--- src/rtl/instr_fetch_unit.sv ---
// Opcode fetch unit: owns the PC and runs the IDLE/ADDR/DATA read transaction into the opcode buffer.
// Optional macro PC_BREAKPOINT_EN adds a PC breakpoint that inhibits fetch starts in IDLE.
module instr_fetch_unit #(
  parameter logic [15:0] RESET_PC   = 16'h0000,
  parameter int          WAIT_MAX   = 4,
  parameter logic [7:0]  NOP_OPCODE = 8'h00
) (
  input  logic        clk,
  input  logic        rst,
  input  logic        fetch_req,
  input  logic        pc_load,
  input  logic [15:0] pc_load_val,
  input  logic [7:0]  mem_data_in,
  input  logic        mem_ready,
`ifdef PC_BREAKPOINT_EN
  input  logic [15:0] bkpt_addr,
  input  logic        bkpt_en,
  output logic        bkpt_hit,
`endif
  output logic [15:0] addr_bus,
  output logic        mem_rd,
  output logic [7:0]  data_bus_out,
  output logic        fetch_valid,
  output logic        busy,
  output logic [15:0] pc,
  output logic        bus_err
);

  localparam int CW = $clog2(WAIT_MAX + 2);
  localparam logic [CW-1:0] WAIT_LIM = CW'(WAIT_MAX);

  typedef enum logic [1:0] {
    S_IDLE = 2'd0,
    S_ADDR = 2'd1,
    S_DATA = 2'd2
  } state_t;

  state_t          state_q, state_d;
  logic [15:0]     pc_q, pc_d;
  logic [7:0]      buf_q, buf_d;
  logic            mem_rd_q, mem_rd_d;
  logic            fv_q, fv_d;
  logic            busy_q, busy_d;
  logic            err_q, err_d;
  logic [CW-1:0]   wait_q, wait_d;
  logic            pend_q, pend_d;
  logic [15:0]     pend_val_q, pend_val_d;

  logic            start_block;
  logic [CW-1:0]   wait_inc;
  logic            load_now;
  logic [15:0]     load_target;

`ifdef PC_BREAKPOINT_EN
  assign bkpt_hit    = (state_q == S_IDLE) && bkpt_en && (pc_q == bkpt_addr);
  assign start_block = bkpt_hit;
`else
  assign start_block = 1'b0;
`endif

  assign wait_inc = wait_q + CW'(1);
  // A load arriving in the completion cycle is the latest one and overrides any older pending value.
  assign load_now    = pend_q | pc_load;
  assign load_target = pc_load ? pc_load_val : pend_val_q;

  always_comb begin
    state_d    = state_q;
    pc_d       = pc_q;
    buf_d      = buf_q;
    mem_rd_d   = mem_rd_q;
    fv_d       = 1'b0;
    busy_d     = busy_q;
    err_d      = err_q;
    wait_d     = wait_q;
    pend_d     = pend_q;
    pend_val_d = pend_val_q;

    unique case (state_q)
      S_IDLE: begin
        mem_rd_d = 1'b0;
        busy_d   = 1'b0;
        if (pc_load) begin
          pc_d = pc_load_val;
        end else if (fetch_req && !err_q && !start_block) begin
          state_d  = S_ADDR;
          mem_rd_d = 1'b1;
          busy_d   = 1'b1;
          wait_d   = '0;
        end
      end

      S_ADDR: begin
        state_d = S_DATA;
        if (pc_load) begin
          pend_d     = 1'b1;
          pend_val_d = pc_load_val;
        end
      end

      S_DATA: begin
        if (mem_ready) begin
          state_d  = S_IDLE;
          mem_rd_d = 1'b0;
          busy_d   = 1'b0;
          wait_d   = '0;
          pend_d   = 1'b0;
          if (load_now) begin
            pc_d  = load_target;
            buf_d = NOP_OPCODE;
          end else begin
            pc_d  = pc_q + 16'd1;
            buf_d = mem_data_in;
            fv_d  = 1'b1;
          end
        end else if (wait_inc > WAIT_LIM) begin
          // Timeout: abandon the fetch, keep the PC, drop any pending load.
          state_d  = S_IDLE;
          mem_rd_d = 1'b0;
          busy_d   = 1'b0;
          err_d    = 1'b1;
          wait_d   = '0;
          pend_d   = 1'b0;
        end else begin
          wait_d = wait_inc;
          if (pc_load) begin
            pend_d     = 1'b1;
            pend_val_d = pc_load_val;
          end
        end
      end

      default: begin
        state_d  = S_IDLE;
        mem_rd_d = 1'b0;
        busy_d   = 1'b0;
      end
    endcase
  end

  always_ff @(posedge clk or posedge rst) begin
    if (rst) begin
      state_q    <= S_IDLE;
      pc_q       <= RESET_PC;
      buf_q      <= NOP_OPCODE;
      mem_rd_q   <= 1'b0;
      fv_q       <= 1'b0;
      busy_q     <= 1'b0;
      err_q      <= 1'b0;
      wait_q     <= '0;
      pend_q     <= 1'b0;
      pend_val_q <= 16'h0000;
    end else begin
      state_q    <= state_d;
      pc_q       <= pc_d;
      buf_q      <= buf_d;
      mem_rd_q   <= mem_rd_d;
      fv_q       <= fv_d;
      busy_q     <= busy_d;
      err_q      <= err_d;
      wait_q     <= wait_d;
      pend_q     <= pend_d;
      pend_val_q <= pend_val_d;
    end
  end

  assign addr_bus     = pc_q;
  assign pc           = pc_q;
  assign mem_rd       = mem_rd_q;
  assign data_bus_out = buf_q;
  assign fetch_valid  = fv_q;
  assign busy         = busy_q;
  assign bus_err      = err_q;

endmodule

--- config.mk ---
export PLATFORM = asap7
export DESIGN_NAME = instr_fetch_unit
export DESIGN_NICKNAME = d
export VERILOG_FILES = /design/src/rtl/instr_fetch_unit.sv
export SDC_FILE = /design/constraint.sdc
export NUM_CORES = 1
export LEC_CHECK = 0
export BUFFER_PORTS_ARGS = -buffer_cell BUFx2_ASAP7_75t_R
export CORE_MARGIN = 1
export CORE_UTILIZATION = 42
export CORNER = TC
export DETAILED_ROUTE_END_ITERATION = 10
export GPL_TIMING_DRIVEN = 0
export MAX_ROUTING_LAYER = M5
export PLACE_DENSITY = 0.65
export SLEW_MARGIN = 15
export SYNTH_ARGS = -nofsm -noshare
export SYNTH_HDL_FRONTEND = slang
export SYNTH_SLANG_ARGS = --single-unit
--- constraint.sdc ---
# times in ps, capacitances in fF
create_clock -name clk -period 940 [get_ports clk]
set_input_delay 47 -clock clk [delete_from_list [all_inputs] [get_ports clk]]
set_output_delay 47 -clock clk [all_outputs]
set_load 0.5 [all_outputs]
==> out/qor.yml, run 1 <==
fp.dieArea_sq_um: 150
ys_warn_count: 1
netlist.top_cell.by_area: "DFFASRHQNx1"
diodes: 0
fillCellCount: 599
htreeDepth: 2
cts_post_setup_buffers_inserted: 0
grt_remaining_overflow: 0
drv_cap: 0
area_delta_synth_final_pct: 23.6
ys_types: 27
rsz0062_at_grt: "false"
setup_ws_ps: 600
tns_ps: 0
syn_area_per_cell_sq_um: 0.129
finClkSkew_ps: 6.19
pwr-share-seq: 0.393
route.m4.wl_um: 96
drc: 0
worstPathRequired_ps: 982
tritoncts: "done"
netSwitchingFraction: 0.362
pwr-share-comb: 0.483
drtIter0Drc: 60
place_hpwl_um: 768
post-place-ws_ps: 607
timing.critical_path.buf_inv: 3
vias_per_cell: 6.44
cts_root_buffer: "BUFx2"
cts_num_sinks: 49
gp_congestion: 0.599
m2_length_um: 397
switching_power_mw: 0.0879
rows: 37
fin_crit_sh: 0.361
status: "finished, final reports clean"
p_int_mw: 0.155
synth_top_area_frac: 0.420
portBuffers: 71
reg2reg_to: "pend_val_q[0]"
cp-end-kind: "flop"
cp_top_family: "buffers and inverters"
rrSetupSlack_ps: 600
num_vias: 3504
max_freq_ghz: 2.95
power-per-cell-area_mw_per_mm2: 4430
cp-start-kind: "flop"
p_leak_nw: 36.5
gr-usage-all-layers: 0.104
cts_resized: 0
final_common_cell: "BUFx2"
routed_wirelength_um: 973
clock_path_buffers: 2
grt_max_degree: 26
ys_seq_area_frac: 0.420
wl_per_cell_um: 1.79
layout-drive-gt1-share: 0.366
hold_violations: 0
worstSkewPairLatency_ps: 58
r2r-start: "state_q[1]"
grt_pass1_vias: 3165
fp.coreArea_sq_um: 102
crit_arrival_ps: 382
synth_flop_cell: "DFFASRHQNx1"
ant_nets: 0
wl_m3_um: 438
cp_max_fo: 10
clk_pin_slew_ps: 45
setup_viol: 0
slowest_stage: "DFFASRHQNx1"
grt_pass1_wl_um: 1560
maxSlewViolCount: 0
fp.dieW_um: 12.3
ys_ff_latch: 49
reg2reg_depth: 7
worstMarginPinSlew_ps: 117
synth_area_sq_um: 44.2
slew_headroom: 0.636
cts_buffers: 5
synth_area_leaders: "DFFASRHQNx1, AO21x1, BUFx2"
final_cell_mix: "BUFx2, INVx1, DFFASRHQNx1, TIEHIx1, AO21x1"
path_class: "reg2reg"
power.share.clock: 0.124
initial_core_util: 0.434
cts_hold_buf: 0
nNetsFinal: 498
regArea_sq_um: 18.6
peakVddDrop_mv: 1.34
drtPass1Iterations: 3
crit_path_max_incr_delay_ps: 68
top_layer: "M5"
ios: 73
ys_async_sr_fraction: 1.00
crit_top_cell: "BUFx2"
fin_crit_ps: 340
dieHeight_um: 12.3
multi_input_area_sq_um: 20.5
cp_cell_sequence: "INVx1, AND3x1, AO22x1, BUFx2, BUFx2, AO21x1, OA21x2"
hold_class: "in2async"
syn_inst: 342
[layout make-up]
cell class,count,share of cell area
clock buffers,7,0.0112
plain buffers,38,0.0520
tie cells,49,0.0392
clock inverters,1,0.00133
well taps,74,0.0395
repair buffers,72,0.101
inverters,51,0.0411
flip-flops and latches,49,0.340
multi-input cells,203,0.375
[stage by stage]
stage	area (sq um)	util	hold WS [ps]	cells	power, mW
CTS	54.7	0.536	3.37	544	0.244
global placement	53.7	0.526	58.0	535	0.214
finish	54.7	0.536	4.07	544	0.242
detailed placement	54.0	0.530	59.5	536	0.215
floorplan	46.3	-	54.9	390	0.181
global route	54.7	0.536	2.09	544	0.253
[cell usage after synthesis, types with 2 or more instances]
cell type / instances
AND2x2: 11
AND3x1: 27
AO21x1: 48
AO221x1: 6
AO22x1: 3
AOI211x1: 3
AOI21x1: 11
AOI221x1: 2
BUFx2: 37
DFFASRHQNx1: 49
INVx1: 51
NAND2x1: 9
NOR2x1: 6
OA211x2: 10
OA21x2: 21
OA22x2: 2
OAI21x1: 4
OR2x2: 5
OR3x1: 17
OR4x1: 9
OR5x1: 2
XNOR2x2: 4
[how the worst max path moves through the flow]
stage	from	to	slack [ps]	cells past startpoint
2_1_floorplan	addr_bus[0]	addr_bus[15]	623	6
3_3_place_gp	addr_bus[0]	addr_bus[15]	608	6
3_5_place_dp	addr_bus[0]	addr_bus[15]	607	6
4_1_cts	state_q[1]	pend_val_q[0]	601	7
5_1_grt	state_q[1]	pend_val_q[2]	591	7
6_report	state_q[1]	pend_val_q[0]	600	7
[cells by family after synthesis]
logic type      synth area share
xor+xnor                  0.0145
flops                      0.420
other cells             0.000989
compound gates             0.272
simple gates               0.178
buf+inv                    0.115
[state kept, by name, summed over array words and instances, names as in the netlist]
name          count
fetch_valid       1
addr_bus         16
wait_q            3
pend_val_q       16
data_bus_out      8
bus_err           1
busy              1
state_q           2
pend_q            1
[routing by layer]
layer  vias up  global-route usage
M7           -                   -
M6           0                   -
M5           0              0.0243
M4          48              0.0200
M3         211               0.149
M2        1887               0.199
M1        1358                   -
[power groups by stage]
stage	Clock, mW	Sequential (mW)	Combinational, mW
final	0.0300	0.0953	0.117
after CTS	0.0305	0.0953	0.118
after detailed placement	0	0.0975	0.118
after floorplan	0	0.0954	0.0857
after global routing	0.0321	0.0968	0.124
after global placement	0	0.0971	0.117
No activity file was read; power rests on OpenSTA's default activity.
==> run 2, diff against run 1 <==
Settings changed: PLACE_DENSITY 0.65 to 0.68.
Clock period 940 ps to 280 ps, I/O delays scaled along.
==> out/qor.yml, run 2 (same netlist as run 1, synthesis figures left out) <==
gr-usage-all-layers: 0.112  # +0.00793
gp_congestion: 0.604  # +0.94%
rsz0062_at_grt: "true"
num_vias: 3763  # +7.4%
path_class: "reg2reg"
cp_max_fo: 6  # -4
final_common_cell: "BUFx2"
routed_wirelength_um: 1040  # +7.2%
drtIter0Drc: 83  # +38%
pwr-share-seq: 0.369  # -0.024
pwr-share-comb: 0.502  # +0.019
finClkSkew_ps: 6.62  # +0.432 ps
setup_ws_ps: -10.5  # -611 ps
top_layer: "M5"
worstPathRequired_ps: 344  # -638 ps
clk_pin_slew_ps: 50  # +5 ps
nNetsFinal: 558  # +12%
reg2reg_depth: 5  # -2
hold_ws_ps: 3.24  # -0.830 ps
ios: 73  # unchanged
fp.coreArea_sq_um: 102  # unchanged
tritoncts: "done"
hold_class: "in2reg"
total_power_mw: 0.854  # +250%
max_freq_ghz: 3.44  # +17%
area_delta_synth_final_pct: 34.4
setup_viol: 2  # +2
rrSetupSlack_ps: -10  # -611 ps
fp.dieW_um: 12.3  # unchanged
fin_crit_sh: 1.04  # +0.676
p_leak_nw: 41.8  # +14%
slew_headroom: 0.638  # +0.00248
hold_depth: 3
switching_power_mw: 0.311  # +250%
hold_violations: 0  # unchanged
cp-end-kind: "flop"
worstMarginPinSlew_ps: 116  # -0.792 ps
peakVddDrop_mv: 4.76  # +260%
place_area_sq_um: 54.0  # about the same
min_from: "pc_load"
rows: 37  # unchanged
wl_m3_um: 510  # +16%
netSwitchingFraction: 0.364  # +0.00165
r2r-start: "addr_bus[9]"
drtPass1Iterations: 4  # +1
fp.dieArea_sq_um: 150  # unchanged
violations: "setup timing"
reg2reg_to: "addr_bus[15]"
grt_pass1_vias: 3579  # +13%
wl_per_cell_um: 1.73  # -3.5%
clock_path_buffers: 2  # unchanged
p_int_mw: 0.543  # +250%
worstSkewPairLatency_ps: 59  # about the same
drv_cap: 0  # unchanged
drc: 0  # unchanged
initial_core_util: 0.434  # unchanged
grt_pass1_wl_um: 1680  # +7.5%
fin_crit_ps: 290  # -49.0 ps
diodes: 0  # unchanged
htreeDepth: 2  # unchanged
m2_length_um: 388  # -2.3%
crit_arrival_ps: 355  # -27 ps
route.m4.wl_um: 100  # +4.2%
portBuffers: 71  # unchanged
power.share.clock: 0.130  # +0.006
place_hpwl_um: 779  # +1.4%
cp-startpoint: "addr_bus[9]"
final_cell_mix: "BUFx2, INVx1, DFFASRHQNx1, TIEHIx1, AO21x1"
dieHeight_um: 12.3  # unchanged
fin_util: 0.583  # +0.0466
cts_root_buffer: "BUFx2"
layout-drive-gt1-share: 0.442  # +0.0756
cts_buffers: 5  # unchanged
grt_max_degree: 26  # unchanged
grt_remaining_overflow: 0  # unchanged
cp-start-kind: "flop"
status: "complete, but fails checks"
ant_nets: 0  # unchanged
cts_num_sinks: 49  # unchanged
maxSlewViolCount: 0  # unchanged
worstHoldEndpoint: "fetch_valid"
power-per-cell-area_mw_per_mm2: 14400  # +220%
vias_per_cell: 6.23  # -3.3%
final_area_sq_um: 59.4  # +8.7%
run 2: cell types whose count changed in the layout (fill, tap and decap cells not counted):
cell,before,now
BUFx2,114,159
BUFx3,0,13
BUFx10,0,1
BUFx6f,1,2
BUFx8,1,0
INVx1,50,49
INVx2,1,2
INVx3,1,0
INVx4,0,1
INVx6,0,1
OR3x1,17,16
OR3x2,0,1
run 2: cell type report:
| cell class | instances | area, sq um |
|---|---|---|
| Fill cell | 590 | 42.5 |
| Multi-Input combinational cell | 203 | 20.5 |
| Sequential cell | 49 | 18.6 |
| Timing Repair Buffer | 134 | 10.2 |
| Buffer | 36 | 2.74 |
| Inverter | 51 | 2.26 |
| Tap cell | 74 | 2.16 |
| Tie cell | 49 | 2.14 |
| Clock buffer | 6 | 0.569 |
| Clock inverter | 2 | 0.204 |
run 2: worst max-delay path by stage:
stage                              end  slack [ps]  depth (start not counted)
after floorplan           addr_bus[15]         -31                          6
after global placement    addr_bus[15]         -45                          6
after detailed placement  addr_bus[15]         -48                          6
after CTS                 addr_bus[15]         -17                          6
after global routing      addr_bus[15]         -16                          5
final                     addr_bus[15]         -10                          5
run 2: worst max-delay path, cell delays in order, from the launching register on:
cell and delay, ps:
DFFASRHQNx1 92, OR3x1 41, OR4x1 43, OR4x1 46, OR4x1 35, OA211x2 36
run 2: timing repair:
action,in CTS,in global routing
endpoints found under the hold margin,62,0
setup endpoints to repair,18,11
pin swaps,3,5
setup buffers,10,1
resized for setup,3,4
cloned,0,0
hold buffers,51,0
run 2: stage by stage:
stage                     TNS (ps)  setup slack, ps  instances
final                        -16.8            -10.5        604
after global routing         -32.6            -16.5        604
after CTS                    -35.8            -17.3        605
after detailed placement      -195            -48.2        536
after global placement        -159            -45.4        535
after floorplan              -36.7            -30.7        390
run 2: layer usage:
metal,global-route usage,vias up
M7,-,-
M2,0.198,2015
M6,-,0
M5,0.0254,0
M1,-,1478
M3,0.175,222
M4,0.0206,48
run 2: power by group through the flow:
stage | combinational (mW) | sequential (mW) | clock, mW
3_3_place_gp | 0.391 | 0.326 | 0
6_report | 0.428 | 0.315 | 0.111
3_5_place_dp | 0.396 | 0.327 | 0
4_1_cts | 0.430 | 0.314 | 0.113
2_1_floorplan | 0.288 | 0.320 | 0
5_1_grt | 0.451 | 0.319 | 0.119
